==> src/rtl/espif_pkg.sv <==
// Shared constants for the ESP command-link register block.
package espif_pkg;

  // Word offsets within the block (bus_addr)
  localparam logic ESPIF_STATUS = 1'b0;
  localparam logic ESPIF_DATA   = 1'b1;

  // STATUS register bit positions
  localparam int unsigned ST_RXNE   = 0;
  localparam int unsigned ST_TXFULL = 1;
  localparam int unsigned ST_RXOVF  = 2;
  localparam int unsigned ST_TXOVF  = 3;

  // Start-of-frame marker position in a TX stream word
  localparam int unsigned ESPIF_SOF_BIT = 8;

  // Assemble the STATUS read value; unused bits read as zero.
  function automatic logic [31:0] status_word(input logic rxne, input logic txfull,
                                              input logic rxovf, input logic txovf);
    logic [31:0] w;
    w            = '0;
    w[ST_RXNE]   = rxne;
    w[ST_TXFULL] = txfull;
    w[ST_RXOVF]  = rxovf;
    w[ST_TXOVF]  = txovf;
    return w;
  endfunction

endpackage

==> src/rtl/espif_fifo.sv <==
// Register-based synchronous FIFO with combinational head. A pop in the same
// cycle as a push on a full FIFO frees the slot, so the push is accepted.
module espif_fifo #(
  parameter int unsigned WIDTH = 8,
  parameter int unsigned AW    = 4
) (
  input  logic             clk,
  input  logic             reset_n,
  input  logic             push,
  input  logic [WIDTH-1:0] wdata,
  input  logic             pop,
  output logic             full,
  output logic             empty,
  output logic [WIDTH-1:0] head
);

  localparam int unsigned Depth = 1 << AW;

  logic [WIDTH-1:0] mem_q [Depth];
  logic [AW:0]      wptr_q, wptr_d;
  logic [AW:0]      rptr_q, rptr_d;
  logic             pop_ok, push_ok;

  assign empty   = (wptr_q == rptr_q);
  assign full    = (wptr_q[AW-1:0] == rptr_q[AW-1:0]) && (wptr_q[AW] != rptr_q[AW]);
  assign pop_ok  = pop && !empty;
  assign push_ok = push && (!full || pop_ok);
  assign head    = mem_q[rptr_q[AW-1:0]];

  // Pointer advance; extra MSB distinguishes full from empty
  always_comb begin
    wptr_d = wptr_q;
    rptr_d = rptr_q;
    if (push_ok) wptr_d = wptr_q + {{AW{1'b0}}, 1'b1};
    if (pop_ok)  rptr_d = rptr_q + {{AW{1'b0}}, 1'b1};
  end

  // Pointer registers
  always_ff @(posedge clk or negedge reset_n) begin
    if (!reset_n) begin
      wptr_q <= '0;
      rptr_q <= '0;
    end else begin
      wptr_q <= wptr_d;
      rptr_q <= rptr_d;
    end
  end

  // Storage; cleared on reset so the head reads zero when empty after reset
  always_ff @(posedge clk or negedge reset_n) begin
    if (!reset_n) begin
      for (int i = 0; i < Depth; i++) mem_q[i] <= '0;
    end else if (push_ok) begin
      mem_q[wptr_q[AW-1:0]] <= wdata;
    end
  end

endmodule

==> src/rtl/espif_regs.sv <==
// CPU-side register block for the ESP command link: STATUS/DATA decode,
// TX FIFO toward the link serializer, RX FIFO from the link, sticky overflows.
module espif_regs
  import espif_pkg::*;
#(
  parameter int unsigned TX_AW = 4,
  parameter int unsigned RX_AW = 5
) (
  input  logic        clk,
  input  logic        reset_n,
  input  logic        bus_addr,
  input  logic        bus_wren,
  input  logic [31:0] bus_wrdata,
  input  logic        bus_rden,
  output logic [31:0] bus_rddata,
  output logic        tx_valid,
  input  logic        tx_ready,
  output logic [8:0]  tx_data,
  input  logic        rx_valid,
  input  logic [7:0]  rx_data
);

  logic        tx_full, tx_empty, tx_push, tx_pop;
  logic        rx_full, rx_empty, rx_pop;
  logic [7:0]  rx_head;
  logic [8:0]  tx_wword;
  logic        tx_drop, rx_drop;
  logic        txovf_q, txovf_d, rxovf_q, rxovf_d;
  logic [31:0] rddata_q, rddata_d;
  logic        unused_wrdata;

  assign unused_wrdata = ^bus_wrdata[31:9];

  assign tx_wword = {bus_wrdata[ESPIF_SOF_BIT], bus_wrdata[7:0]};
  assign tx_push  = bus_wren && (bus_addr == ESPIF_DATA);
  assign tx_pop   = tx_valid && tx_ready;
  // A full FIFO is never empty, so a pop is possible exactly when tx_ready is high
  assign tx_drop  = tx_push && tx_full && !tx_ready;

  assign rx_pop   = bus_rden && (bus_addr == ESPIF_DATA) && !rx_empty;
  assign rx_drop  = rx_valid && rx_full && !rx_pop;

  assign tx_valid   = !tx_empty;
  assign bus_rddata = rddata_q;

  espif_fifo #(
    .WIDTH(9),
    .AW   (TX_AW)
  ) u_tx_fifo (
    .clk    (clk),
    .reset_n(reset_n),
    .push   (tx_push),
    .wdata  (tx_wword),
    .pop    (tx_pop),
    .full   (tx_full),
    .empty  (tx_empty),
    .head   (tx_data)
  );

  espif_fifo #(
    .WIDTH(8),
    .AW   (RX_AW)
  ) u_rx_fifo (
    .clk    (clk),
    .reset_n(reset_n),
    .push   (rx_valid),
    .wdata  (rx_data),
    .pop    (rx_pop),
    .full   (rx_full),
    .empty  (rx_empty),
    .head   (rx_head)
  );

  // Sticky flags: a new overflow wins over a same-cycle clear
  always_comb begin
    txovf_d = txovf_q;
    rxovf_d = rxovf_q;
    if (bus_wren && (bus_addr == ESPIF_STATUS)) begin
      if (bus_wrdata[ST_TXOVF]) txovf_d = 1'b0;
      if (bus_wrdata[ST_RXOVF]) rxovf_d = 1'b0;
    end
    if (tx_drop) txovf_d = 1'b1;
    if (rx_drop) rxovf_d = 1'b1;
  end

  // Read data: sampled from pre-update state, held until the next read
  always_comb begin
    rddata_d = rddata_q;
    if (bus_rden) begin
      if (bus_addr == ESPIF_STATUS) begin
        rddata_d = status_word(!rx_empty, tx_full, rxovf_q, txovf_q);
      end else begin
        rddata_d = rx_empty ? 32'h0 : {24'h0, rx_head};
      end
    end
  end

  // Flag and read-data registers
  always_ff @(posedge clk or negedge reset_n) begin
    if (!reset_n) begin
      txovf_q  <= 1'b0;
      rxovf_q  <= 1'b0;
      rddata_q <= '0;
    end else begin
      txovf_q  <= txovf_d;
      rxovf_q  <= rxovf_d;
      rddata_q <= rddata_d;
    end
  end

endmodule

==> config.mk <==
export PLATFORM = ihp-sg13g2
export DESIGN_NAME = espif_regs
export DESIGN_NICKNAME = d
export VERILOG_FILES = /design/src/rtl/espif_pkg.sv /design/src/rtl/espif_fifo.sv /design/src/rtl/espif_regs.sv
export SDC_FILE = /design/constraint.sdc
export NUM_CORES = 1
export LEC_CHECK = 0
export ABC_AREA = 1
export BUFFER_PORTS_ARGS = -buffer_cell sg13g2_buf_2
export CAP_MARGIN = 15
export CORE_MARGIN = 18
export CORE_UTILIZATION = 62
export CTS_CLUSTER_DIAMETER = 100
export DETAILED_ROUTE_END_ITERATION = 16
export PLACE_DENSITY = 0.82
export SYNTH_ARGS = -nofsm -noshare
export SYNTH_HDL_FRONTEND = slang
export SYNTH_HIERARCHICAL = 1
export SYNTH_SLANG_ARGS = --single-unit
==> constraint.sdc <==
create_clock -name clk -period 2.2 [get_ports clk]
set_clock_uncertainty 0.05 [all_clocks]
set_input_delay 0.22 -clock clk [delete_from_list [all_inputs] [get_ports clk]]
set_output_delay 0.22 -clock clk [all_outputs]
set_load 0.005 [all_outputs]
==> results by group, run 1 <==
Clock network
  • CTS sink count: 432
  • Clock Path Buffers: 3
  • Root Driver: buf_8
  • TritonCTS clock tree: built
  • Num CTS Buffers: 64
  • Clock transition at the registers of the reported paths: 30 ps
  • H-tree Lvls: 3
  • Worst-skew pair later-pin latency: 350 ps

Setup path
  • CP Capture Point: u_rx_fifo/mem_q[200]$_DFFE_PN0P_
  • Origin of the worst setup path: u_rx_fifo/wptr_q[1]$_DFFE_PN0P_
  • Reg2Reg Capture Point: u_rx_fifo/mem_q[200]$_DFFE_PN0P_
  • Crit-path slowest cell: dfrbpq_1
  • R2R cell count: 18
  • Worst Setup Start Kind: flop
  • Max stage delay on crit path: 230 ps
  • R2r setup slk: 60 ps
  • Worst setup EP type: flop
  • Critical path arrival: 2320 ps
  • Setup CP Type: reg -> reg
  • FF-to-FF Start: u_rx_fifo/wptr_q[1]$_DFFE_PN0P_
  • CP Cell Sequence: xor2_1, nor2_1, nor2b_1, nand2_2, inv_1, inv_4, nand3_1, inv_2, inv_1, nand4_1, buf_4, nand3_1, buf_1, nor2_2, buf_1, buf_1, nand3_1, nand2_1
  • Required time of the critical path: 2380 ps
  • CP Max Fanout: 7

Cells and area
  • Fillcell total: 3244
  • Layout area overhead: 8.48%
  • Multi-input logic area: 17800 µm²
  • Share of layout cells above drive strength 1: 0.144
  • Register area: 21200 µm²
  • N_diodes: 0
  • Nets: 3144

Global route
  • Initial antenna violation count: 0
  • Largest net degree at the start of global routing: 9
  • Grt total ovfl: 0
  • Global-route wire length before repair: 139 mm
  • Global router's overall resource usage: 0.131
  • Vias in the first global route: 19800

Detailed routing
  • Final wirelength: 90.5 mm
  • ANT nets after route: 0
  • DRC errors left: 0
  • Initial DRC count: 1816
  • Via count: 20900
  • 1st-pass router iterations: 5
  • DR WL/cell: 29.2 µm
  • Vias per cell: 6.74

Timing
  • Final setup margin: 57.0 ps
  • Period utilization: 0.974
  • Slew headroom: 0.780
  • Max-slew violation count: 0
  • Clock period minus final worst setup slack: 2140 ps
  • Setup_tns: 0 ps
  • Final Setup Violations: 0
  • Max-fanout violation count: 0
  • Hold slack: 40.5 ps
  • Worst slew pin tran: 552 ps
  • RSZ-0062 raised after global routing: yes
  • Max Fclk: 467 MHz
  • Fin. Hold Viols: 0

Synthesis
  • Mapped Avg Cell Area: 15.1 µm²
  • Register bit count reported by yosys: 432
  • Post-Syn Instances: 2816
  • Dominant synthesized flop cell: dfrbpq_1
  • Sequential area share after synthesis: 0.497
  • Ys Warns: 5
  • Synthesized cell area: 42600 µm²
  • Synth area leaders: dfrbpq_1, nand2_1, nand3_1, nand2_2, nand2b_1
  • Proportion of netlist area held by the largest area contributor: 0.497
  • Biggest area consumer among synthesized cells: dfrbpq_1
  • Netlist cell types: 27

Place
  • DP Wirelength: 67.8 mm
  • GP Congestion: 0.537
  • Setup WS pre-CTS: -43.1 ps
  • I/O Buffers: 41

Run
  • Maxcap violations: 0

Outcome
  • Status: finished, final reports clean

Die
  • Die width: 298 µm
  • Ports: 89
  • Row count: 69
  • Die Ht: 298 µm
  • Tapcell Cnt: 0
  • Initial Util: 0.624
  • Core area: 68200 µm²
  • Die ar.: 88800 µm²

Power and ir drop
  • Peak supply drop: 20.5 mV
  • Power Dens Cells: 687 nW/µm²
  • Pwr Total: 31700 µW
  • Leakage: 1.68 µW

Hold path
  • Hold WC Path Type: in -> reg
cells by family (layout without fill, tap and decap cells):
| group | count (synthesis) | after routing | synth area share |
|---|---|---|---|
| buffers and inverters | 329 | 588 | 0.0843 |
| flip-flops | 432 | 432 | 0.497 |
| AO/OA/AOI/OAI | 151 | 151 | 0.0340 |
| XOR/XNOR | 26 | 26 | 0.00887 |
| AND/OR/NAND/NOR | 1877 | 1877 | 0.375 |
| other | 1 | 24 | 0.000171 |
synthesized netlist by cell type (26+ instances only):
master    instances
a21oi_1          87
a22oi_1          35
buf_1           148
buf_2            42
buf_4            32
buf_8            55
dfrbpq_1        432
inv_1            47
nand2_1         834
nand2_2         223
nand2b_1        195
nand3_1         523
o21ai_1          26
worst min-delay path by stage:
stage / slack [ps] / end / startpoint / depth (start not counted)
detailed placement: 230 / u_rx_fifo/mem_q[87]$_DFFE_PN0P_ / u_rx_fifo/mem_q[87]$_DFFE_PN0P_ / 2
global route: 4 / u_tx_fifo/mem_q[65]$_DFFE_PN0P_ / bus_wrdata[2] / 3
finish: 40 / u_tx_fifo/mem_q[69]$_DFFE_PN0P_ / bus_wrdata[6] / 3
global placement: 220 / u_rx_fifo/mem_q[60]$_DFFE_PN0P_ / u_rx_fifo/mem_q[60]$_DFFE_PN0P_ / 2
floorplan: 210 / u_rx_fifo/mem_q[159]$_DFFE_PN0P_ / u_rx_fifo/mem_q[159]$_DFFE_PN0P_ / 2
CTS: 4 / u_tx_fifo/mem_q[57]$_DFFE_PN0P_ / bus_wrdata[3] / 3
through the flow:
| step | util | area [µm²] | instances |
|---|---|---|---|
| after global placement | 0.626 | 42700 | 2986 |
| after global routing | 0.677 | 46200 | 3098 |
| after detailed placement | 0.626 | 42700 | 2986 |
| after CTS | 0.671 | 45800 | 3073 |
| after floorplan | - | 42700 | 2839 |
| final | 0.677 | 46200 | 3098 |
final cells by class:
type / count / share of cell area
clock inverter: 1 / 0.000157
sequential: 432 / 0.459
inverter: 50 / 0.00621
clock buffer: 66 / 0.0606
multi-input combinational: 2054 / 0.386
tie: 24 / 0.00377
timing repair buffer: 471 / 0.0851
routing by layer:
layer	global-route usage	vias to the layer above	wire [µm]
Metal5	0	-	221
Metal4	0.0116	27	7870
Metal3	0.186	1059	36500
Metal2	0.345	9869	45900
Metal1	-	9926	-
where the power goes:
part / total, µW / switching, µW / internal [µW]
logic: 9290 / 5720 / 3580
clock network: 6290 / 2250 / 4040
registers: 16100 / 1160 / 15000
total: 31700 / 9120 / 22600
registers in the layout (all words and copies together), names as in the netlist:
signal / count
u_tx_fifo/mem_q: 144
txovf_q: 1
u_rx_fifo/wptr_q: 6
u_rx_fifo/mem_q: 256
bus_rddata: 8
u_tx_fifo/wptr_q: 5
u_tx_fifo/rptr_q: 5
rxovf_q: 1
u_rx_fifo/rptr_q: 6
worst max-delay path, delay by kind of cell, from the launching register on:
| family | cells | cell delay [ps] |
|---|---|---|
| xor+xnor | 1 | 140 |
| buf+inv | 8 | 700 |
| flops | 1 | 230 |
| simple gates | 9 | 900 |
what timing repair did:
item | CTS | global route
pin swaps | 7 | 10
hold buffers | 3 | 0
setup endpoints to repair | 75 | 266
gates resized for setup | 1 | 30
setup buffers | 17 | 25
endpoints found under the hold margin | 3 | 0
layout by cell type, fill, tap and decap left out, drive strengths merged:
cell and instances:
tielo 24, buf 534, a21oi 87, nand2b 195
xnor2 22, nand2 1057, inv 51, and2 17
a221oi 3, nand3 523, nor2 36, nor3 5
dfrbpq 432, nor2b 26, xor2 4, nand4 18
o21ai 26, a22oi 35, dlygate4sd3 3
Note: power is estimated with default switching activity, not from simulation.
==> inputs of run 2 (changes only) <==
Settings changed: BUFFER_PORTS_ARGS -buffer_cell sg13g2_buf_2 to default, CORE_UTILIZATION 62 to 63, DONT_BUFFER_PORTS from default to 1, PLACE_DENSITY 0.82 to 0.81.
==> run 2 against run 1 <==
Net effect:
- the flow now finishes with violations (hold timing, fanout limit)
- flip-flop and latch count is the same
- global-route usage down 0.46 points
- register-to-register slack hardly changed
- non-clock buffer count decreased by 127
- critical path type unchanged
- largest power group unchanged
==> results by group, run 2 (same netlist as run 1, synthesis figures left out) <==
Outcome
  • Status: finished, violations left
  • Failing checks: hold timing, fanout limit

Global route
  • Initial antenna violation count: 0 (unchanged)
  • Busiest grt layer: Metal2
  • Largest net degree at the start of global routing: 433 (+424)
  • Metal2 GRT Util: 0.299 (-0.0457)
  • Global router's overall resource usage: 0.126 (-0.00464)
  • Grt total ovfl: 0 (unchanged)
  • Global-route wire length before repair: 134 mm (-4.0%)
  • Vias in the first global route: 19100 (-3.9%)
  • Metal3 GRT Util: 0.210 (+0.0239)
  • Grt Metal4 use: 0.00602 (-0.00555)

Setup path
  • CP Cell Sequence: xor2_1, nor2_2, nor2b_2, nand2_2, inv_1, inv_4, nand3_1, inv_2, inv_1, nand4_1, buf_1, nand3_1, nor2b_2, buf_1, nand2_2, buf_1, nand2_1, nand2_1
  • Gate family responsible for the most delay along the worst path: simple AND/OR/NAND/NOR gates
  • Buffers & Inverters on Critical Path: 7 (-1)
  • Worst Setup Start Kind: flop
  • Crit-path slowest cell: dfrbpq_1
  • CP Max Fanout: 6 (-1)
  • Required time of the critical path: 2370 ps (about the same)
  • Worst setup EP type: flop
  • Critical path arrival: 2320 ps (about the same)
  • Setup CP Type: reg -> reg
  • CP most frequent cell: buf_1
  • Max stage delay on crit path: 230 ps (about the same)

Die
  • Die Ht: 296 µm (-0.70%)
  • Initial Util: 0.639 (+0.0150)
  • Row count: 68 (-1.4%)
  • Die ar.: 87600 µm² (-1.4%)
  • Die width: 296 µm (-0.70%)
  • Ports: 89 (unchanged)
  • Tapcell Cnt: 0 (unchanged)
  • Core area: 66600 µm² (-2.4%)

Detailed routing
  • ANT nets after route: 0 (unchanged)
  • Vias per cell: 6.72 (-0.26%)
  • 1st-pass router iterations: 5 (unchanged)
  • Initial DRC count: 1500 (-17%)
  • DR WL/cell: 30.2 µm (+3.4%)
  • Via count: 20000 (-4.4%)
  • Final wirelength: 89.7 mm (-0.91%)
  • DRC errors left: 0 (unchanged)

Cells and area
  • Finished Layout Cells: 2969 (-4.2%)
  • Commonest non-fill, non-tap cell in the layout: nand2_1
  • Layout Cell Area excl Fill: 45400 µm² (-1.6%)
  • Share of layout cells above drive strength 1: 0.134 (-0.0106)
  • N_diodes: 0 (unchanged)
  • Nets: 3016 (-4.1%)
  • Layout area overhead: 6.77%
  • Top reg by flops: u_rx_fifo/mem_q
  • Largest register FFs: 256 (unchanged)
  • Most frequent cells in the layout: nand2_1, nand3_1, dfrbpq_1
  • Post-layout util: 0.682 (+0.00541)

Timing
  • Setup_tns: 0 ps (unchanged)
  • Final setup margin: 54.2 ps (-2.79 ps)
  • Slew headroom: 0.644 (-0.136)
  • Final Setup Violations: 0 (unchanged)
  • Worst slew pin tran: 892 ps (+340 ps)
  • Fin. Hold Viols: 25 (+25)
  • Max Fclk: 466 MHz (-0.13%)
  • Period utilization: 0.975 (+0.00127)
  • Max-slew violation count: 0 (unchanged)
  • Max-fanout violation count: 7 (+7)
  • Clock period minus final worst setup slack: 2150 ps (+2.79 ps)
  • Hold slack: -27.8 ps (-68.3 ps)

Power and ir drop
  • Switch Pwr: 9070 µW (-0.60%)
  • Clk pwr share: 0.197 (about the same)
  • Comb pwr share: 0.291 (-0.002)
  • Leakage: 1.63 µW (-2.5%)
  • Switching share of power: 0.287 (about the same)
  • Register share of total power: 0.512 (+0.003)
  • Pint: 22500 µW (-0.48%)
  • Power Dens Cells: 694 nW/µm² (+1.1%)
  • Peak supply drop: 19.1 mV (-7.0%)

Place
  • I/O Buffers: 0 (-100%)
  • DP Area: 41400 µm² (-3.1%)
  • Setup WS pre-CTS: 8.02 ps (+51.1 ps)
  • GP Congestion: 0.516 (-3.9%)
  • Dpl cells: 2810 (-5.9%)
  • DP Wirelength: 58.0 mm (-15%)

Clock network
  • Num CTS Buffers: 63 (-1.6%)
  • Worst-skew pair later-pin latency: 350 ps (about the same)
  • Clock Path Buffers: 3 (unchanged)
  • CTS sink count: 432 (unchanged)
  • H-tree Lvls: 3 (unchanged)
  • Clock transition at the registers of the reported paths: 30 ps (about the same)
  • Root Driver: buf_8
  • TritonCTS clock tree: built

Hold path
  • Hold WC Path Type: in -> reg

Run
  • Maxcap violations: 0 (unchanged)
==> run 2: what timing repair did <==
item | 4_1_cts | 5_1_grt
hold buffers | 24 | 9
hold endpoints to repair | 361 | 128
endpoints found under the setup margin | 6 | 259
gates resized for setup | 2 | 25
pin swaps | 2 | 10
setup buffers | 3 | 30
==> run 2: power groups by stage <==
stage                     Combinational, µW  Clock [µW]  Sequential [µW]
after floorplan                        6550           0            15800
after global placement                 8270           0            16100
after detailed placement               8580           0            16200
after CTS                              8750        6200            16100
after global routing                  10000        6480            16400
final                                  9180        6210            16200
==> run 2: layer usage <==
| layer | vias up | wire, µm |
|---|---|---|
| Metal1 | 9653 | - |
| Metal2 | 9384 | 42100 |
| Metal3 | 908 | 41600 |
| Metal4 | 14 | 5920 |
| Metal5 | - | 130 |
==> run 2: path summary, 6_finish.rpt <==
kind / endpoint / slack [ps] / cells past startpoint / startpoint
min in group asynchronous: u_tx_fifo/mem_q[127]$_DFFE_PN0P_ / 50 / 0 / reset_n
worst min-delay path: u_rx_fifo/mem_q[101]$_DFFE_PN0P_ / -30 / 2 / rx_data[5]
max in group asynchronous: u_rx_fifo/mem_q[145]$_DFFE_PN0P_ / 1660 / 0 / reset_n
worst max register to register: u_rx_fifo/mem_q[131]$_DFFE_PN0P_ / 50 / 18 / u_rx_fifo/wptr_q[1]$_DFFE_PN0P_
worst min register to register: u_rx_fifo/mem_q[54]$_DFFE_PN0P_ / 230 / 2 / u_rx_fifo/mem_q[54]$_DFFE_PN0P_
worst max-delay path: u_rx_fifo/mem_q[131]$_DFFE_PN0P_ / 50 / 18 / u_rx_fifo/wptr_q[1]$_DFFE_PN0P_
==> run 2: worst reg2reg max path, stage delays in order, from the launching register on <==
cell	delay [ps]
dfrbpq_1	230
xor2_1	170
nor2_2	70
nor2b_2	90
nand2_2	60
inv_1	60
inv_4	40
nand3_1	110
inv_2	90
inv_1	50
nand4_1	90
buf_1	100
nand3_1	150
nor2b_2	150
buf_1	140
nand2_2	120
buf_1	140
nand2_1	50
nand2_1	50
==> run 2: area by class of cell <==
type | count | area [µm²]
Multi-Input combinational cell | 2054 | 17800
Sequential cell | 432 | 21200
Timing Repair Buffer | 344 | 3240
Clock buffer | 65 | 2750
Tie cell | 24 | 174
Inverter | 50 | 287
Fill cell | 3039 | 21200
==> run 2: through the flow <==
stage	hold slack, ps	total power [µW]
6_report	-27.8	31600
3_3_place_gp	223	24400
2_1_floorplan	213	22300
3_5_place_dp	226	24800
4_1_cts	-78.8	31100
5_1_grt	18.3	32900
==> inputs of run 3 (changes only) <==
Settings changed: REMOVE_ABC_BUFFERS from default to 1.
==> run 3 against run 2 <==
Net effect:
- the run ends with hold timing unresolved
- global-route usage up 0.091 points
- flip-flop and latch count unchanged
- utilization down 0.098 points
- total power down 1.0%
- clock power about the same
- cell count up 0.94%
- cell area down 0.14%
- count of clock-buffer cells in the layout unchanged
- combinational power down 3.6%
- setup slack better by 48 ps
- sequential power about the same
- critical endpoint is now u_rx_fifo/mem_q[13]$_DFFE_PN0P_
- highest routed layer unchanged
==> results by group, run 3 (same netlist as run 1, synthesis figures left out) <==
Detailed routing
  • WL Metal2: 45.0 mm (+6.9%)
  • DRC errors left: 0 (unchanged)
  • Vias per cell: 6.69 (-0.49%)
  • Final wirelength: 91.9 mm (+2.4%)
  • Metal3 WL post-DR: 37.6 mm (-9.6%)
  • 1st-pass router iterations: 5 (unchanged)
  • WL Metal4: 9.11 mm (+54%)
  • Via count: 20000 (+0.45%)
  • Initial DRC count: 1823 (+22%)
  • ANT nets after route: 0 (unchanged)
  • DR WL/cell: 30.7 µm (+1.5%)

Timing
  • Worst slew pin tran: 622 ps (-270 ps)
  • Fin. Hold Viols: 6 (-76%)
  • Hold slack: -45.4 ps (-17.6 ps)
  • Slew headroom: 0.752 (+0.108)
  • Max-fanout violation count: 0 (-7)
  • Final setup margin: 102 ps (+48.0 ps)
  • RSZ-0062 raised after global routing: yes
  • Period utilization: 0.954 (-0.0218)
  • Max-slew violation count: 0 (unchanged)
  • Final Setup Violations: 0 (unchanged)
  • Clock period minus final worst setup slack: 2100 ps (-48.0 ps)
  • Max Fclk: 477 MHz (+2.3%)

Cells and area
  • Layout area overhead: 6.62%
  • Share of layout cells above drive strength 1: 0.118 (-0.0156)
  • Top reg by flops: u_rx_fifo/mem_q
  • Nets: 3026 (+0.33%)
  • Commonest non-fill, non-tap cell in the layout: nand2_1
  • Most frequent cells in the layout: nand2_1, nand3_1, dfrbpq_1
  • Layout Cell Area excl Fill: 45400 µm² (-0.14%)
  • Largest register FFs: 256 (unchanged)

Place
  • GP Congestion: 0.519 (+0.62%)
  • Setup WS pre-CTS: 93.5 ps (+85.5 ps)
  • I/O Buffers: 0 (unchanged)
  • DP Area: 41300 µm² (-0.32%)
  • DP Wirelength: 58.5 mm (+1.0%)

Power and ir drop
  • Power Dens Cells: 689 nW/µm² (-0.86%)
  • Comb pwr share: 0.283 (-0.008)
  • Leakage: 1.63 µW (-0.49%)
  • Peak supply drop: 12.8 mV (-33%)
  • Pint: 22300 µW (-0.62%)
  • Clk pwr share: 0.198 (about the same)
  • Switching share of power: 0.285 (-0.00278)
  • Register share of total power: 0.518 (+0.006)
  • Switch Pwr: 8890 µW (-2.0%)

Die
  • Die ar.: 87600 µm² (unchanged)
  • Core area: 66600 µm² (unchanged)
  • Row count: 68 (unchanged)
  • Initial Util: 0.639 (unchanged)
  • Die Ht: 296 µm (unchanged)
  • Ports: 89 (unchanged)
  • Tapcell Cnt: 0 (unchanged)
  • Die width: 296 µm (unchanged)

Setup path
  • CP Cell Sequence: xor2_1, nor2_1, nor2b_1, nand2_1, inv_1, inv_4, nand3_1, inv_1, inv_1, nand4_1, nand2_2, nor2b_2, buf_1, nand3_1, nand2_1, nand2_1
  • Required time of the critical path: 2380 ps (about the same)
  • CP Max Fanout: 8 (+2)
  • Levels on crit path: 16 (-2)
  • R2R cell count: 16 (-2)
  • Worst Setup Start Kind: flop
  • Gate family responsible for the most delay along the worst path: simple AND/OR/NAND/NOR gates
  • Critical path arrival: 2270 ps (-50 ps)
  • Worst setup EP type: flop
  • Crit-path slowest cell: nand3_1
  • Setup CP Type: reg -> reg
  • Buffers & Inverters on Critical Path: 5 (-2)
  • Max stage delay on crit path: 350 ps (+120 ps)

Clock network
  • Clock Path Buffers: 3 (unchanged)
  • Root Driver: buf_8
  • H-tree Lvls: 3 (unchanged)
  • Clock transition at the registers of the reported paths: 30 ps (about the same)
  • Num CTS Buffers: 63 (unchanged)
  • Worst-skew pair later-pin latency: 350 ps (about the same)
  • TritonCTS clock tree: built
  • CTS sink count: 432 (unchanged)

Global route
  • Initial antenna violation count: 7 (+7)
  • Vias in the first global route: 18700 (-1.7%)
  • Global router's overall resource usage: 0.127 (+0.000913)
  • Largest net degree at the start of global routing: 433 (unchanged)
  • Global-route wire length before repair: 133 mm (-0.62%)
  • Grt total ovfl: 0 (unchanged)

Outcome
  • Status: finished, violations left
  • Failing checks: hold timing

Hold path
  • Hold WC Path Type: in -> async

Run
  • Maxcap violations: 0 (unchanged)
-- run 3: final timing paths --
check                                            startpoint                                to  slack, ps
max                         u_rx_fifo/rptr_q[4]$_DFFE_PN0P_   u_rx_fifo/mem_q[13]$_DFFE_PN0P_        100
min                                                 reset_n  u_rx_fifo/mem_q[127]$_DFFE_PN0P_        -50
min in group clk                                   tx_ready               txovf_q$_DFFE_PN0P_         30
min reg2reg                u_rx_fifo/mem_q[252]$_DFFE_PN0P_  u_rx_fifo/mem_q[252]$_DFFE_PN0P_        230
max reg2reg                 u_rx_fifo/rptr_q[4]$_DFFE_PN0P_   u_rx_fifo/mem_q[13]$_DFFE_PN0P_        100
max in group asynchronous                           reset_n   u_tx_fifo/mem_q[84]$_DFFE_PN0P_       1680
-- run 3: worst register-to-register path, delay by kind of cell (launching register included) --
family                    cells  stage delay, ps
DFF                           1             250
and+or+nand+nor              10            1120
xor gates and xnor gates      1             130
buffers and inverters         5             430
-- run 3: power by group through the flow --
| stage | clock [µW] | combinational, µW | sequential (µW) |
|---|---|---|---|
| floorplan | 0 | 5450 | 16000 |
| global placement | 0 | 8030 | 16200 |
| detailed placement | 0 | 8380 | 16200 |
| CTS | 6190 | 8560 | 16200 |
| global route | 6460 | 9690 | 16400 |
| finish | 6200 | 8850 | 16200 |
-- run 3: final cells by class --
| class | count | area (µm²) |
|---|---|---|
| clock buffer | 65 | 2750 |
| fill | 3060 | 21300 |
| tie | 24 | 174 |
| multi-input combinational | 2054 | 17800 |
| timing repair buffer | 354 | 3110 |
| sequential | 432 | 21200 |
| antenna | 18 | 98.0 |
| inverter | 50 | 281 |
-- run 3: repair_timing --
action / in CTS / in global routing
hold buffers: 30 / 0
gates resized for setup: 0 / 2
hold endpoints to repair: 390 / 0
setup buffers: 0 / 25
endpoints found under the setup margin: 0 / 177
-- run 3: routing by layer --
layer,share of wire,GRT usage
Metal5,0.0020,0
Metal4,0.099,0.0191
Metal3,0.41,0.186
Metal2,0.49,0.320
-- run 3: stage by stage --
step | utilization | total power, µW | TNS, ps | hold slack [ps] | std cells
global placement | 0.620 | 24200 | 0 | 224 | 2804
CTS | 0.668 | 30900 | 0 | 10.6 | 2899
floorplan | - | 21500 | -97190 | 213 | 2560
global route | 0.681 | 32600 | -56.2 | 12.6 | 2997
finish | 0.681 | 31200 | 0 | -45.4 | 2997
detailed placement | 0.620 | 24600 | 0 | 226 | 2804
